## config.mk

```make
export PLATFORM = ihp-sg13g2
export DESIGN_NAME = pipeline_ctrl
export DESIGN_NICKNAME = d
export VERILOG_FILES = /design/src/rtl/pipe_pkg.sv /design/src/rtl/pipeline_ctrl_sat_counter.sv /design/src/rtl/pipeline_ctrl.sv
export SDC_FILE = /design/constraint.sdc
export NUM_CORES = 1
export LEC_CHECK = 0
export BUFFER_PORTS_ARGS = -buffer_cell sg13g2_buf_2
export CORE_ASPECT_RATIO = 1.1
export CORE_MARGIN = 18
export CORE_UTILIZATION = 35
export DETAILED_ROUTE_END_ITERATION = 16
export PLACE_DENSITY = 0.63
export SYNTH_ARGS = -nofsm -noshare
export SYNTH_HDL_FRONTEND = slang
export SYNTH_SLANG_ARGS = --single-unit
```

## constraint.sdc

```tcl
create_clock -name clk -period 1.84 [get_ports clk]
set_clock_uncertainty 0.1 [all_clocks]
set_input_delay 0.092 -clock clk [delete_from_list [all_inputs] [get_ports clk]]
set_output_delay 0.092 -clock clk [all_outputs]
set_load 0.01 [all_outputs]
```

## src/rtl/pipe_pkg.sv

```systemverilog
// pipe_pkg: definitions shared by the 5-stage pipeline control logic.
//   - REG_AW      : architectural register-address width (16 registers)
//   - NOP_INSTR   : instruction word loaded into pr1/pr2 by the bubble/flush muxes
//   - state_e     : sequencer state encoding (also exported on the debug port)
//   - ctrl_t      : bundle of register enables plus bubble/flush controls
package pipe_pkg;

    localparam int REG_AW = 4;

    // SimpleRisc nop: opcode 5'b01101 in bits [31:27], all other fields zero.
    localparam logic [31:0] NOP_INSTR = 32'h6800_0000;

    typedef enum logic [2:0] {
        ST_RUN      = 3'd0,
        ST_MEM_WAIT = 3'd1,
        ST_DRAIN    = 3'd2,
        ST_HALTED   = 3'd3,
        ST_ERR      = 3'd4
    } state_e;

    typedef struct packed {
        logic pc_en;
        logic pr1_en;
        logic pr2_en;
        logic pr3_en;
        logic pr4_en;
        logic pr2_bubble;
        logic flush;
    } ctrl_t;

    // Common control patterns.
    localparam ctrl_t CTRL_HOLD   = 7'b00000_00;  // whole pipe frozen
    localparam ctrl_t CTRL_FLOW   = 7'b11111_00;  // everything advances
    localparam ctrl_t CTRL_BUBBLE = 7'b00111_10;  // IF/OF held, NOP into EX, back end drains
    localparam ctrl_t CTRL_FLUSH  = 7'b11111_01;  // advance and kill wrong-path IF/OF

endpackage

```

## src/rtl/pipeline_ctrl_sat_counter.sv

```systemverilog
// sat_counter: saturating up-counter used for pipeline performance statistics.
//   clk : clock, rising edge
//   rst : asynchronous active-high reset, clears the count
//   inc : add one this cycle (ignored once the count is all-ones)
//   cnt : current count
module sat_counter #(
    parameter int CNT_W = 16
) (
    input  logic             clk,
    input  logic             rst,
    input  logic             inc,
    output logic [CNT_W-1:0] cnt
);

    logic [CNT_W-1:0] cnt_q;
    logic [CNT_W-1:0] cnt_d;

    always_comb begin
        cnt_d = cnt_q;
        if (inc && (cnt_q != '1)) begin
            cnt_d = cnt_q + CNT_W'(1);
        end
    end

    always_ff @(posedge clk or posedge rst) begin
        if (rst) begin
            cnt_q <= '0;
        end else begin
            cnt_q <= cnt_d;
        end
    end

    assign cnt = cnt_q;

endmodule

```

## src/rtl/pipeline_ctrl.sv

```systemverilog
// pipeline_ctrl: stall/flush/halt sequencer for the IF-OF-EX-MA-RW pipeline.
//   Inputs : OF source registers, EX destination/load/writeback/branch info,
//            MA memory request/ready handshake, halt request from OF decode.
//   Outputs: pc/pr1..pr4 load enables, pr2 bubble, IF/OF flush (combinational),
//            halted and sticky mem_err flags, debug state, and saturating
//            stall/flush cycle counters.
module pipeline_ctrl #(
    parameter int REG_AW       = pipe_pkg::REG_AW,
    parameter int MEM_TIMEOUT  = 64,
    parameter int DRAIN_CYCLES = 3,
    parameter int CNT_W        = 16
) (
    input  logic              clk,
    input  logic              rst,
    input  logic [REG_AW-1:0] of_rs1,
    input  logic              of_rs1_vld,
    input  logic [REG_AW-1:0] of_rs2,
    input  logic              of_rs2_vld,
    input  logic [REG_AW-1:0] ex_rd,
    input  logic              ex_isld,
    input  logic              ex_iswb,
    input  logic              ex_br_taken,
    input  logic              ma_req,
    input  logic              ma_ready,
    input  logic              halt_req,
    output logic              pc_en,
    output logic              pr1_en,
    output logic              pr2_en,
    output logic              pr3_en,
    output logic              pr4_en,
    output logic              pr2_bubble,
    output logic              flush,
    output logic              halted,
    output logic              mem_err,
    output logic [2:0]        state,
    output logic [CNT_W-1:0]  stall_cnt,
    output logic [CNT_W-1:0]  flush_cnt
);

    import pipe_pkg::*;

    localparam int TMR_W = $clog2(MEM_TIMEOUT + 1);
    localparam int DRN_W = $clog2(DRAIN_CYCLES + 1);
    localparam logic [TMR_W-1:0] TMR_LIMIT = TMR_W'(MEM_TIMEOUT);
    localparam logic [DRN_W-1:0] DRN_LIMIT = DRN_W'(DRAIN_CYCLES);

    state_e           state_q, state_d;
    logic [TMR_W-1:0] timer_q, timer_d;     // cycles spent waiting on the current MA access
    logic [DRN_W-1:0] drain_q, drain_d;     // drain progress, 1 on entry to DRAIN
    logic             halt_pend_q, halt_pend_d;
    logic             halted_q, halted_d;
    logic             mem_err_q, mem_err_d;
    logic             stall_inc, flush_inc;
    ctrl_t            ctrl;

    logic load_use;
    logic mem_stall;
    logic timed_out;

    assign load_use  = ex_isld && ex_iswb &&
                       ((of_rs1_vld && (of_rs1 == ex_rd)) ||
                        (of_rs2_vld && (of_rs2 == ex_rd)));
    assign mem_stall = ma_req && !ma_ready;
    assign timed_out = (timer_q == TMR_LIMIT);

    always_comb begin
        ctrl        = CTRL_HOLD;
        state_d     = state_q;
        timer_d     = timer_q;
        drain_d     = drain_q;
        halt_pend_d = halt_pend_q;
        halted_d    = halted_q;
        mem_err_d   = mem_err_q;
        stall_inc   = 1'b0;
        flush_inc   = 1'b0;

        case (state_q)
            ST_RUN: begin
                if (mem_stall) begin
                    state_d   = ST_MEM_WAIT;
                    timer_d   = TMR_W'(1);
                    stall_inc = 1'b1;
                end else if (ex_br_taken) begin
                    // OF holds a wrong-path instruction, so any load-use hit is moot.
                    ctrl      = CTRL_FLUSH;
                    flush_inc = 1'b1;
                end else if (load_use) begin
                    ctrl      = CTRL_BUBBLE;
                    stall_inc = 1'b1;
                end else if (halt_req || halt_pend_q) begin
                    ctrl        = CTRL_BUBBLE;
                    state_d     = ST_DRAIN;
                    drain_d     = DRN_W'(1);
                    halt_pend_d = 1'b0;
                end else begin
                    ctrl = CTRL_FLOW;
                end
            end

            ST_MEM_WAIT: begin
                if (halt_req) begin
                    halt_pend_d = 1'b1;
                end
                if (ma_ready) begin
                    // A taken branch waiting in EX resolves on the release cycle.
                    ctrl       = CTRL_FLOW;
                    ctrl.flush = ex_br_taken;
                    flush_inc  = ex_br_taken;
                    state_d    = ST_RUN;
                    timer_d    = '0;
                end else begin
                    stall_inc = 1'b1;
                    if (timed_out) begin
                        state_d   = ST_ERR;
                        mem_err_d = 1'b1;
                    end else begin
                        timer_d = timer_q + TMR_W'(1);
                    end
                end
            end

            ST_DRAIN: begin
                if (mem_stall) begin
                    // Drain progress is frozen; only the memory timer advances.
                    if (timed_out) begin
                        state_d   = ST_ERR;
                        mem_err_d = 1'b1;
                    end else begin
                        timer_d = timer_q + TMR_W'(1);
                    end
                end else begin
                    ctrl    = CTRL_BUBBLE;
                    timer_d = '0;
                    if (drain_q == DRN_LIMIT) begin
                        state_d  = ST_HALTED;
                        halted_d = 1'b1;
                    end else begin
                        drain_d = drain_q + DRN_W'(1);
                    end
                end
            end

            ST_HALTED: begin
                ctrl = CTRL_HOLD;
            end

            ST_ERR: begin
                ctrl = CTRL_HOLD;
            end

            default: begin
                // Unused encodings fall into the safe, sticky error state.
                state_d   = ST_ERR;
                mem_err_d = 1'b1;
            end
        endcase
    end

    always_ff @(posedge clk or posedge rst) begin
        if (rst) begin
            state_q     <= ST_RUN;
            timer_q     <= '0;
            drain_q     <= '0;
            halt_pend_q <= 1'b0;
            halted_q    <= 1'b0;
            mem_err_q   <= 1'b0;
        end else begin
            state_q     <= state_d;
            timer_q     <= timer_d;
            drain_q     <= drain_d;
            halt_pend_q <= halt_pend_d;
            halted_q    <= halted_d;
            mem_err_q   <= mem_err_d;
        end
    end

    // Index 0 counts stall cycles, index 1 counts flushes.
    logic [1:0]            cnt_inc;
    logic [1:0][CNT_W-1:0] cnt_val;

    assign cnt_inc = {flush_inc, stall_inc};

    generate
        for (genvar gi = 0; gi < 2; gi++) begin : g_cnt
            sat_counter #(
                .CNT_W (CNT_W)
            ) u_cnt (
                .clk (clk),
                .rst (rst),
                .inc (cnt_inc[gi]),
                .cnt (cnt_val[gi])
            );
        end
    endgenerate

    assign pc_en      = ctrl.pc_en;
    assign pr1_en     = ctrl.pr1_en;
    assign pr2_en     = ctrl.pr2_en;
    assign pr3_en     = ctrl.pr3_en;
    assign pr4_en     = ctrl.pr4_en;
    assign pr2_bubble = ctrl.pr2_bubble;
    assign flush      = ctrl.flush;
    assign halted     = halted_q;
    assign mem_err    = mem_err_q;
    assign state      = state_q;
    assign stall_cnt  = cnt_val[0];
    assign flush_cnt  = cnt_val[1];

endmodule

```

Yosys cells after proc, flatten, opt, wreduce, memory -nomap -nowiden
Cells that the tools add are included.
- bits in registers: 47
- bits of input ports: 22
- output and inout bits: 44
- logic and storage cells: 108
- add/sub/neg operators: 4
- eq/ne operators: 24
- mux-type cells: 47
- bitwise gates (word level): 3
- reduce and logical (&&, ||, !) cells: 22
- operator list (cell ; number):
    7-bit 2-to-1 mux ; 9
    7-bit case mux with 3 select lines ; 2
    16-bit by 1-bit adder with 16-bit output, second input constant ; 2
    16-bit != test, second input constant ; 2
    3-bit 2-to-1 mux ; 8
    2-bit != test, second input constant ; 10
    1-bit 2-to-1 mux ; 15
    2-bit 2-to-1 mux ; 6
    3-bit != test, second input constant ; 4
    3-bit case mux with 4 select lines ; 1
    4-bit equality test ; 2
    7-bit by 1-bit adder with 7-bit output, second input constant ; 1
    7-bit equality test, second input constant ; 1
    1-bit logical AND ; 7
    7-bit AND reduction ; 1
    3-bit by 2-bit equality test with 1-bit output, second input constant ; 2
    1-bit case mux with 2 select lines ; 3
    3-bit AND reduction ; 2
    6-bit AND reduction ; 1
    5-bit 2-to-1 mux ; 1
    5-bit AND reduction ; 1
    2-bit case mux with 2 select lines ; 1
    2-bit nonzero test ; 2
    3-bit by 1-bit equality test with 1-bit output, second input constant ; 1
    12 further kinds ; 15

Logic depth before layout (Yosys ltp)
Gate-level depths: netlist of the first run.
- word-level depth: 9
- mapped depth: 8
- depth with buffers taken out: 6

Cells and area by module
Synthesis of the first run repeated with hierarchy kept, for this count alone.
- cells, all modules: 283
- area, all modules: 4702.8 µm²
- by module, submodules not included (module ; times used ; cells each ; area an instance (µm²) ; sequential area each (µm²)):
    sat_counter ; 2 ; 76 ; 1386.2 ; 783.8
    pipeline_ctrl ; 1 ; 131 ; 1930.4 ; 734.8

Worst setup path after synthesis of the first run
No wires, ideal clock.
- path kind: register to register
- start point: register g_cnt[0].u_cnt.cnt_q[2]
- end point: register g_cnt[0].u_cnt.cnt_q[10]
- library setup time: 0.123 ns
- arrival: 1.148 ns
- data required time: 1.617 ns
- slack: 0.469 ns
- cell stages (with the launch flop): 7
- path buffers: 0
- period minus slack after synthesis: 1.371 ns
- cell sequence: dfrbpq_1 -> and4_1 -> and4_1 -> nand3_1 -> o21ai_1 -> nand4_1 -> xnor2_1
- cells in the longest elaborated chain, start to end: 2
- elaborated cells between the ends (all ways): 3
- those cells by class: 1 x add/sub; 1 x eq/ne; 1 x reduce/logical
- ends and longest elaborated chain (what ; RTL line ; text):
    start, declared ; pipeline_ctrl_sat_counter.sv:15 ; logic [CNT_W-1:0] cnt_q;
    start signal, assigned ; pipeline_ctrl_sat_counter.sv:29 ; cnt_q <= cnt_d;
    branches (longest 2 deep; another with 16-bit by 1-bit adder with 16-bit output) ; -- ;
Several ways; the timed one is not identified.
A chain may end at the register's enable or synchronous reset.

Worst setup path in the final report of the first run
- start point: register state_q[2] (netlist: state[2])
- end point: register g_cnt[1].u_cnt.cnt_q[9]
- cells in the longest elaborated chain, start to end: 3
- elaborated cells between the ends (all ways): 4
- those cells by class: 1 x eq/ne; 1 x mux; 2 x reduce/logical
- ends and longest elaborated chain (what ; RTL line ; text):
    start, declared ; pipeline_ctrl.sv:47 ; state_e state_q, state_d;
    start signal, assigned ; pipeline_ctrl.sv:168 ; state_q <= state_d;
    3-bit by 1-bit equality test with 1-bit output / 3-bit logical NOT (equally long branches) ; pipeline_ctrl.sv:77 ; case (state_q)
    1-bit case mux with 2 select lines (*) ; pipeline_ctrl.sv:77 ;
    1-bit logical AND (*) ; pipeline_ctrl_sat_counter.sv:20 ; if (inc && (cnt_q != '1)) begin
    end signal, assigned ; pipeline_ctrl_sat_counter.sv:29 ;
    end, declared ; pipeline_ctrl_sat_counter.sv:15 ;
Every way passes the cells marked *; elsewhere a longest branch is shown, timed or not.

==> results of run 1 <==
[metrics by stage]
stage | area (um2) | instances | setup WS, ns | util (%) | hold slack, ns
after floorplan | 4700 | 291 | 0.469 | - | 0.128
after global placement | 5300 | 358 | 0.360 | 41.1 | 0.175
after detailed placement | 5300 | 358 | 0.318 | 41.1 | 0.173
after CTS | 5450 | 369 | 0.302 | 42.3 | 0.0571
after global routing | 5450 | 369 | 0.182 | 42.3 | 0.0722
final | 5450 | 369 | 0.301 | 42.3 | 0.0587
[layer usage]
metal / GRT usage [%] / part of all wire (%) / wire (um) / up-vias
Metal2: 15.7 / 59 / 5350 / 1004
Metal5: 0 / 0 / 0 / -
Metal1: - / - / - / 1198
Metal4: 0 / 0.94 / 85 / 0
Metal3: 7.89 / 40 / 3660 / 24
[power groups by stage]
stage          clock [mW]  sequential (mW)  combinational (mW)
6_report            0.397             1.35              0.0643
5_1_grt             0.450             1.35              0.0713
4_1_cts             0.407             1.35              0.0645
3_5_place_dp            0             1.37              0.0627
3_3_place_gp            0             1.37              0.0622
2_1_floorplan           0             1.37              0.0313
[worst max path at each step]
stage,cells after the start,slack [ns],from,endpoint
floorplan,6,0.47,g_cnt[0].u_cnt.cnt[2]$_DFFE_PP0P_,g_cnt[0].u_cnt.cnt[10]$_DFFE_PP0P_
global placement,5,0.36,g_cnt[1].u_cnt.cnt[1]$_DFFE_PP0P_,g_cnt[1].u_cnt.cnt[8]$_DFFE_PP0P_
detailed placement,6,0.32,state[2]$_DFFE_PP0P_,g_cnt[1].u_cnt.cnt[9]$_DFFE_PP0P_
CTS,6,0.30,state[2]$_DFFE_PP0P_,g_cnt[1].u_cnt.cnt[9]$_DFFE_PP0P_
global route,5,0.18,g_cnt[1].u_cnt.cnt[0]$_DFFE_PP0P_,g_cnt[1].u_cnt.cnt[9]$_DFFE_PP0P_
finish,6,0.30,state[2]$_DFFE_PP0P_,g_cnt[1].u_cnt.cnt[9]$_DFFE_PP0P_
[logic make-up (layout without fill, tap and decap cells)]
logic type / Yosys count / after routing / synth area share, %
multiplexers: 5 / 5 / 1.93
XOR/XNOR: 31 / 31 / 9.58
AND/OR/NAND/NOR: 122 / 122 / 23.9
AO/OA/AOI/OAI: 56 / 56 / 11.6
buffers and inverters: 30 / 108 / 4.02
flip-flops: 47 / 47 / 49.0
[cells in the mapped netlist, drive strengths merged]
| cell type | number | share of area, % |
|---|---|---|
| a22oi | 6 | 1.4 |
| a21o | 4 | 1.1 |
| inv | 21 | 2.4 |
| and4 | 5 | 1.5 |
| buf | 9 | 1.6 |
| nand2 | 22 | 3.5 |
| or2 | 2 | 0.39 |
| mux2 | 5 | 1.9 |
| nand3 | 20 | 3.9 |
| nor2 | 22 | 3.5 |
| xor2 | 13 | 4.0 |
| a221oi | 2 | 0.62 |
| o21ai | 28 | 5.4 |
| nand3b | 2 | 0.54 |
| xnor2 | 18 | 5.6 |
| and2 | 7 | 1.4 |
| or3 | 1 | 0.27 |
| nor2b | 5 | 0.97 |
| and3 | 3 | 0.81 |
| nor3 | 13 | 2.8 |
| a21oi | 16 | 3.1 |
| nand2b | 8 | 1.5 |
| nor4 | 3 | 0.70 |
| dfrbpq | 47 | 49 |
| or4 | 1 | 0.31 |
| nand4 | 8 | 1.9 |
[final cells by class]
class / count / area [um2] / share of cell area, %
repair buffers: 77 / 688 / 12.6
clock buffers: 9 / 131 / 2.40
inverters: 21 / 114 / 2.10
clock inverters: 1 / 5.44 / 0.0999
multi-input cells: 214 / 2210 / 40.5
flip-flops and latches: 47 / 2300 / 42.3
[critical path, stage by stage (launching register included)]
cell and delay [ns]:
dfrbpq_1 0.24, nor2_2 0.17, nand2_2 0.10, nor3_2 0.16, nand4_1 0.37, nor2_1 0.15
xnor2_1 0.11
[state kept, by name, indices dropped and copies added, names as in the netlist]
register / count
drain_q: 2
g_cnt.u_cnt.cnt: 32
halt_pend_q: 1
halted: 1
mem_err: 1
state: 3
timer_q: 7
==> impl_metrics.json, run 1 <==
{
  "outcome": "complete, no violations",
  "power.leakage_nw": 488,
  "whs_endpoint": "drain_q[1]$_DFFE_PP0P_",
  "crit_path_end_kind": "register",
  "cts_resized": 0,
  "nFillCells": 789,
  "total_power_mw": 1.82,
  "drt-total-wl_um": 9090,
  "worst-slew-pin-transition_ns": 0.392,
  "power.density_mw_per_mm2": 333,
  "crit_type": "reg -> reg",
  "hp-class": "in -> reg",
  "wl_per_cell_um": 24.6,
  "final_cell_mix": "buf_2 (66), dfrbpq_1 (47), o21ai_1 (28)",
  "p_int_mw": 1.56,
  "hpwl_um": 7280,
  "yosysWarnings": 1,
  "finalSetupViolCount": 0,
  "ir_worst_vdd_mv": 4.70,
  "r2r_setup_slack_ns": 0.30,
  "drv_slew": 0,
  "rsz0062_at_grt": "false",
  "die_height_um": 158,
  "via_count": 2226,
  "setup_tns_ns": 0,
  "ys_seq_area_share_pct": 49.0,
  "hold_depth": 3,
  "min-delay-start": "ex_br_taken",
  "synthesis.area_mm2": 0.00470,
  "port_buffers": 65,
  "cts_setup_buffers": 0,
  "path_max_fanout": 7,
  "gp_congestion": 0.502,
  "rows": 31,
  "max_slew_margin_pct": 84.4,
  "drt.antenna.violating_nets": 0,
  "path_clk_slew_ns": 0.05,
  "tapCellCount": 0,
  "hold_violations": 0,
  "cts_tree": "done",
  "clockRootBuffer": "buf_4",
  "area_delta_synth_final_pct": 15.9,
  "maxCapViolCount": 0,
  "switching_power_mw": 0.253,
  "final_common_cell": "buf_2",
  "io-pin-count": 66,
  "clock.fmax_mhz": 650,
  "grt_pass1_wl_um": 14500,
  "drt_pass1_iterations": 4,
  "grt-ovfl-total": 0,
  "drive_gt1_share_pct": 21.4,
  "start_util_pct": 36.5,
  "netlist_instances": 291,
  "dieArea_mm2": 0.0231,
  "clock-sinks": 47,
  "setup.worst_path.start_class": "register",
  "period_share_pct": 83.6,
  "swShare_pct": 14.0,
  "grt.total_usage_pct": 5.63,
  "reg2reg_depth": 6,
  "timing.rr.start": "state[2]$_DFFE_PP0P_",
  "synthDistinctLibCells": 31,
  "required_ns": 1.84,
  "ctsHtreeMaxLevel": 3,
  "clkPwrFrac_pct": 21.9,
  "grt_pass1_vias": 2266,
  "grt_max_degree": 9,
  "cts_buffers": 9,
  "synth_seq_cells": 47,
  "drv_fanout": 0,
  "regToRegEndpoint": "g_cnt[1].u_cnt.cnt[9]$_DFFE_PP0P_",
  "clk_path_buf_depth": 2,
  "avgViaCountPerCell": 6.03,
  "seq_power_share_pct": 74.6,
  "die_w_um": 146,
  "clock_latency_ns": 0.23,
  "crit_arrival_ns": 1.54,
  "antenna_found_initial": 0,
  "drcViolationCount": 0,
  "antennaDiodeCount": 0,
  "nNetsFinal": 392,
  "synth.avg_cell_area_um2": 16.1,
  "power_frac_comb_pct": 3.5,
  "coreArea_mm2": 0.0129,
  "period_needed_ns": 1.54,
  "drtIter0Drc": 127,
  "syn_nets": 313,
  "postCtsHoldBufs": 1
}
No activity file was read; power rests on OpenSTA's default activity.
==> inputs of run 2 (changes only) <==
==> constraint.sdc (replaced) <==
create_clock -name clk -period 1.42 [get_ports clk]
set_clock_uncertainty 0.1 [all_clocks]
set_input_delay 0.071 -clock clk [delete_from_list [all_inputs] [get_ports clk]]
set_output_delay 0.071 -clock clk [all_outputs]
set_load 0.01 [all_outputs]
==> run 2 against run 1 <==
Compared with the run above: die area stayed put; first-iteration DRC count is 38% higher; global-route usage about the same; worst setup slack worse by 0.21 ns; largest cell class unchanged; largest power group unchanged; highest routed layer unchanged.
==> impl_metrics.json, run 2 (synthesized netlist as in run 1, its figures left out) <==
{
  "outcome": "complete, no violations",
  "metal3_length_um": 3800,
  "finalSetupViolCount": 0,
  "multiInputGateArea_mm2": 0.00223,
  "ir_worst_vdd_mv": 4.99,
  "hold_violations": 0,
  "clock.fmax_mhz": 753,
  "setup_tns_ns": 0,
  "ctsHtreeMaxLevel": 3,
  "crit_path_start": "halt_req",
  "drv_fanout": 0,
  "die_height_um": 158,
  "power.leakage_nw": 472,
  "timing.rr.start": "state[1]$_DFFE_PP0P_",
  "wl_metal2_um": 5310,
  "clock_latency_ns": 0.23,
  "drt_pass1_iterations": 6,
  "stdcell_count": 394,
  "coreArea_mm2": 0.0129,
  "crit_type": "in -> out",
  "crit_arrival_ns": 1.16,
  "worstSetupEndpoint": "pc_en",
  "largest_reg_flops": 32,
  "grt_pass1_vias": 2314,
  "final_common_cell": "buf_2",
  "cts_tree": "done",
  "setup.worst_path.start_class": "input pin",
  "drv_slew": 0,
  "dp.cells": 381,
  "reg2reg_depth": 6,
  "path_clk_slew_ns": 0.05,
  "start_util_pct": 36.5,
  "rsz0062_at_grt": "true",
  "switching_power_mw": 0.336,
  "drcViolationCount": 0,
  "avgViaCountPerCell": 5.75,
  "wl_per_cell_um": 23.4,
  "postLayoutCellArea_mm2": 0.00568,
  "path_max_fanout": 4,
  "metal4_length_um": 110,
  "hp-class": "in -> reg",
  "grt.total_usage_pct": 5.61,
  "grt-ovfl-total": 0,
  "port_buffers": 65,
  "power.density_mw_per_mm2": 416,
  "clk_path_buf_depth": 2,
  "maxCapViolCount": 0,
  "tapCellCount": 0,
  "drt.antenna.violating_nets": 0,
  "period_share_pct": 93.5,
  "grt_max_degree": 9,
  "nNetsFinal": 417,
  "hpwl_um": 7340,
  "drt-total-wl_um": 9220,
  "antennaDiodeCount": 0,
  "power_frac_comb_pct": 3.6,
  "crit_path_end_kind": "output pin",
  "worst-slew-pin-transition_ns": 0.369,
  "grt_pass1_wl_um": 14700,
  "drtIter0Drc": 175,
  "clkPwrFrac_pct": 22.1,
  "clockRootBuffer": "buf_4",
  "period_needed_ns": 1.33,
  "swShare_pct": 14.2,
  "via_count": 2267,
  "max_slew_margin_pct": 85.3,
  "total_power_mw": 2.36,
  "required_ns": 1.25,
  "gp_congestion": 0.502,
  "register_area_mm2": 0.00231,
  "seq_power_share_pct": 74.3,
  "regToRegEndpoint": "g_cnt[1].u_cnt.cnt[14]$_DFFE_PP0P_",
  "drive_gt1_share_pct": 24.4,
  "clock-sinks": 47,
  "r2r_setup_slack_ns": 0.09,
  "dieArea_mm2": 0.0231,
  "antenna_found_initial": 0,
  "die_w_um": 146,
  "p_int_mw": 2.03,
  "io-pin-count": 66,
  "place_area_mm2": 0.00547,
  "nFillCells": 805,
  "final_cell_mix": "buf_2 (72), dfrbpq_1 (43), o21ai_1 (28), buf_1 (28), inv_1 (22)",
  "rows": 31,
  "cts_buffers": 9,
  "area_delta_synth_final_pct": 20.8
}
run 2: what timing repair did:
| action | CTS | global route |
|---|---|---|
| endpoints found under the hold margin | 1 | 0 |
| setup buffers | 0 | 2 |
| endpoints found under the setup margin | 0 | 22 |
| resized for setup | 0 | 12 |
| hold buffers | 1 | 0 |
run 2: routing by layer:
metal / track usage, % / up-vias / part of all wire, %
Metal1: - / 1246 / -
Metal5: 0 / - / 0
Metal2: 15.2 / 993 / 58
Metal4: 0 / 0 / 1.2
Metal3: 8.21 / 28 / 41
run 2: worst min-delay path by stage:
| stage | from | end | cells after the start | slack, ns |
|---|---|---|---|---|
| 2_1_floorplan | ex_br_taken | drain_q[1]$_DFFE_PP0P_ | 2 | 0.11 |
| 3_3_place_gp | mem_err$_DFFE_PP0P_ | mem_err$_DFFE_PP0P_ | 2 | 0.17 |
| 3_5_place_dp | halted$_DFFE_PP0P_ | halted$_DFFE_PP0P_ | 2 | 0.17 |
| 4_1_cts | ex_br_taken | drain_q[1]$_DFFE_PP0P_ | 3 | 0.02 |
| 5_1_grt | ex_br_taken | drain_q[1]$_DFFE_PP0P_ | 3 | 0.03 |
| 6_report | ex_br_taken | drain_q[1]$_DFFE_PP0P_ | 3 | 0.03 |
run 2: layout make-up:
cell class | count | area share, %
Clock buffer | 9 | 2.30
Clock inverter | 1 | 0.0959
Inverter | 21 | 2.01
Multi-Input combinational cell | 214 | 39.3
Sequential cell | 47 | 40.7
Timing Repair Buffer | 102 | 15.6
run 2: per-stage QoR:
step	hold slack (ns)	utilization (%)	setup slack (ns)
detailed placement	0.173	42.5	0.0181
CTS	0.0230	43.7	0.00464
floorplan	0.107	-	0.0491
global placement	0.173	42.5	0.0480
global route	0.0344	44.1	-0.0102
finish	0.0260	44.1	0.0921
run 2: power by group through the flow:
stage               Combinational, mW  Sequential, mW  Clock (mW)
global route                   0.0943            1.75       0.590
CTS                            0.0843            1.75       0.546
detailed placement             0.0820            1.78           0
floorplan                      0.0405            1.78           0
finish                         0.0851            1.76       0.523
global placement               0.0814            1.78           0
run 2: critical path, stage by stage:
cell and delay (ns):
dlygate4sd3_1 0.36, buf_2 0.08, nor2_1 0.14, a21oi_1 0.13, o21ai_1 0.11, nor2b_1 0.15, buf_2 0.11
==> inputs of run 3 (changes only) <==
--- a/config.mk
+++ b/config.mk
@@ -8,9 +8,9 @@
 export BUFFER_PORTS_ARGS = -buffer_cell sg13g2_buf_2
 export CORE_ASPECT_RATIO = 1.1
 export CORE_MARGIN = 18
-export CORE_UTILIZATION = 35
+export CORE_UTILIZATION = 55
 export DETAILED_ROUTE_END_ITERATION = 16
-export PLACE_DENSITY = 0.63
+export PLACE_DENSITY = 0.89
 export SYNTH_ARGS = -nofsm -noshare
 export SYNTH_HDL_FRONTEND = slang
 export SYNTH_SLANG_ARGS = --single-unit
==> run 3 against run 2 <==
Compared with the run above: clock power decreased by 4.4%; cell count rose by 0.51%; utilization up 24 points; count of clock-buffer cells in the layout is the same; combinational power is 1% higher; via count rose by 5.9%; die area down 28%; design area barely moved; first-iteration DRC count up 1.1%; critical path type is now reg -> reg; critical endpoint is now g_cnt[0].u_cnt.cnt[3]$_DFFE_PP0P_; largest power group unchanged.
==> impl_metrics.json, run 3 (synthesized netlist as in run 1, its figures left out) <==
{
  "power_frac_comb_pct": 3.7,
  "cp_slowest_stage_delay_ns": 0.21,
  "clk_path_buf_depth": 2,
  "grt-ovfl-total": 0,
  "final_common_cell": "buf_2",
  "seq_power_share_pct": 75.0,
  "dp.cells": 379,
  "area_delta_synth_final_pct": 20.8,
  "rows": 25,
  "nNetsFinal": 419,
  "reg2reg_depth": 7,
  "multiInputGateArea_mm2": 0.00222,
  "drtIter0Drc": 177,
  "hp-class": "in -> reg",
  "dieArea_mm2": 0.0165,
  "via_count": 2401,
  "timing.final.ws_setup_ns": 0.0900,
  "port_buffers": 65,
  "hold_depth": 3,
  "drv_fanout": 0,
  "power.leakage_nw": 191,
  "die_height_um": 133,
  "place_area_mm2": 0.00545,
  "period_share_pct": 93.7,
  "grt_max_degree": 9,
  "p_int_mw": 2.03,
  "drive_gt1_share_pct": 23.0,
  "maxCapViolCount": 0,
  "crit_arrival_ns": 1.34,
  "path_clk_slew_ns": 0.05,
  "pre_cts_ws_ns": -0.00570,
  "ctsHtreeMaxLevel": 3,
  "path_max_fanout": 7,
  "tapCellCount": 0,
  "max_slew_margin_pct": 91.0,
  "final_cell_mix": "buf_2 (72), dfrbpq_1 (46), buf_1 (30)",
  "setup_tns_ns": 0,
  "postLayoutCellArea_mm2": 0.00568,
  "crit_type": "reg -> reg",
  "crit_path_top_delay_cell": "dfrbpq_1",
  "worst-slew-pin-transition_ns": 0.224,
  "drcViolationCount": 0,
  "finalSetupViolCount": 0,
  "nFillCells": 427,
  "antennaDiodeCount": 0,
  "total_power_mw": 2.34,
  "crit_path_end_kind": "register",
  "outcome": "complete, no violations",
  "coreArea_mm2": 0.00830,
  "clock-sinks": 47,
  "hold_violations": 0,
  "die_w_um": 124,
  "start_util_pct": 56.6,
  "drv_slew": 0,
  "drt.antenna.violating_nets": 0,
  "regToRegEndpoint": "g_cnt[0].u_cnt.cnt[3]$_DFFE_PP0P_",
  "drt-total-wl_um": 9350,
  "period_needed_ns": 1.33,
  "required_ns": 1.43,
  "whs_ns": 0.0282,
  "crit_chain": "buf_1 -> inv_2 -> nand2_1 -> o21ai_1 -> buf_2 -> nand4_1 -> xnor2_1",
  "clock_latency_ns": 0.23,
  "wl_per_cell_um": 23.6,
  "power.density_mw_per_mm2": 413,
  "stdcell_count": 396,
  "min-delay-start": "ex_br_taken",
  "grt_pass1_vias": 2307,
  "grt_pass1_wl_um": 14500,
  "utilization_pct": 68.4,
  "setup.worst_path.start_class": "register",
  "hpwl_um": 7430,
  "cts_tree": "done",
  "rsz0062_at_grt": "true",
  "io-pin-count": 66,
  "timing.rr.start": "state[0]$_DFFE_PP0P_",
  "register_area_mm2": 0.00230,
  "r2r_setup_slack_ns": 0.09,
  "path_delay_family": "buffers and inverters",
  "largest_reg_flops": 32,
  "avgViaCountPerCell": 6.06,
  "clock.fmax_mhz": 752,
  "clockRootBuffer": "buf_4",
  "whs_endpoint": "drain_q[1]$_DFFE_PP0P_",
  "cts_buffers": 9,
  "switching_power_mw": 0.316,
  "swShare_pct": 13.5,
  "antenna_found_initial": 0,
  "drt_pass1_iterations": 4,
  "ir_worst_vdd_mv": 3.28,
  "gp_congestion": 0.586,
  "grt.total_usage_pct": 7.73,
  "crit_buf_inv": 3,
  "clkPwrFrac_pct": 21.4
}
[run 3: repair_timing]
item / 4_1_cts / 5_1_grt
setup buffers: 1 / 5
hold endpoints to repair: 1 / 0
hold buffers: 1 / 0
setup endpoints to repair: 5 / 20
gates resized for setup: 1 / 7
pin swaps: 1 / 6
[run 3: layout make-up]
type,count,share of cell area [%]
Timing Repair Buffer,104,15.9
Inverter,21,2.05
Clock inverter,1,0.0959
Sequential cell,47,40.6
Clock buffer,9,2.30
Multi-Input combinational cell,214,39.1
[run 3: tightest hold or removal path, delay by kind of cell]
family                 cells  cell delay, ns
buffers and inverters      1            0.09
AND/OR/NAND/NOR            1            0.06
AO/OA/AOI/OAI              1            0.06
[run 3: how the worst max path moves through the flow]
stage                                                 start                            endpoint  slack [ns]  cells past startpoint
after CTS                              state[0]$_DFFE_PP0P_                          pr2_bubble       0.005                      8
after global routing                   state[0]$_DFFE_PP0P_              timer_q[0]$_DFFE_PP0P_      -0.006                      7
after floorplan           g_cnt[0].u_cnt.cnt[2]$_DFFE_PP0P_  g_cnt[0].u_cnt.cnt[10]$_DFFE_PP0P_        0.05                      6
after global placement    g_cnt[0].u_cnt.cnt[3]$_DFFE_PP0P_  g_cnt[0].u_cnt.cnt[10]$_DFFE_PP0P_        0.06                      7
after detailed placement  g_cnt[0].u_cnt.cnt[3]$_DFFE_PP0P_   g_cnt[0].u_cnt.cnt[1]$_DFFE_PP0P_      -0.006                      6
final                                  state[0]$_DFFE_PP0P_   g_cnt[0].u_cnt.cnt[3]$_DFFE_PP0P_        0.09                      7
[run 3: routing by layer]
metal	track usage (%)	wire, um	vias up
Metal1	-	-	1259
Metal4	0	259	0
Metal2	21.0	5140	1081
Metal3	11.3	3950	61
Metal5	0	0	-
[run 3: power by group through the flow]
stage / Clock, mW / Combinational (mW) / Sequential (mW)
4_1_cts: 0.518 / 0.0847 / 1.76
2_1_floorplan: 0 / 0.0405 / 1.78
3_3_place_gp: 0 / 0.0793 / 1.78
5_1_grt: 0.562 / 0.0941 / 1.75
3_5_place_dp: 0 / 0.0827 / 1.78
6_report: 0.500 / 0.0860 / 1.76
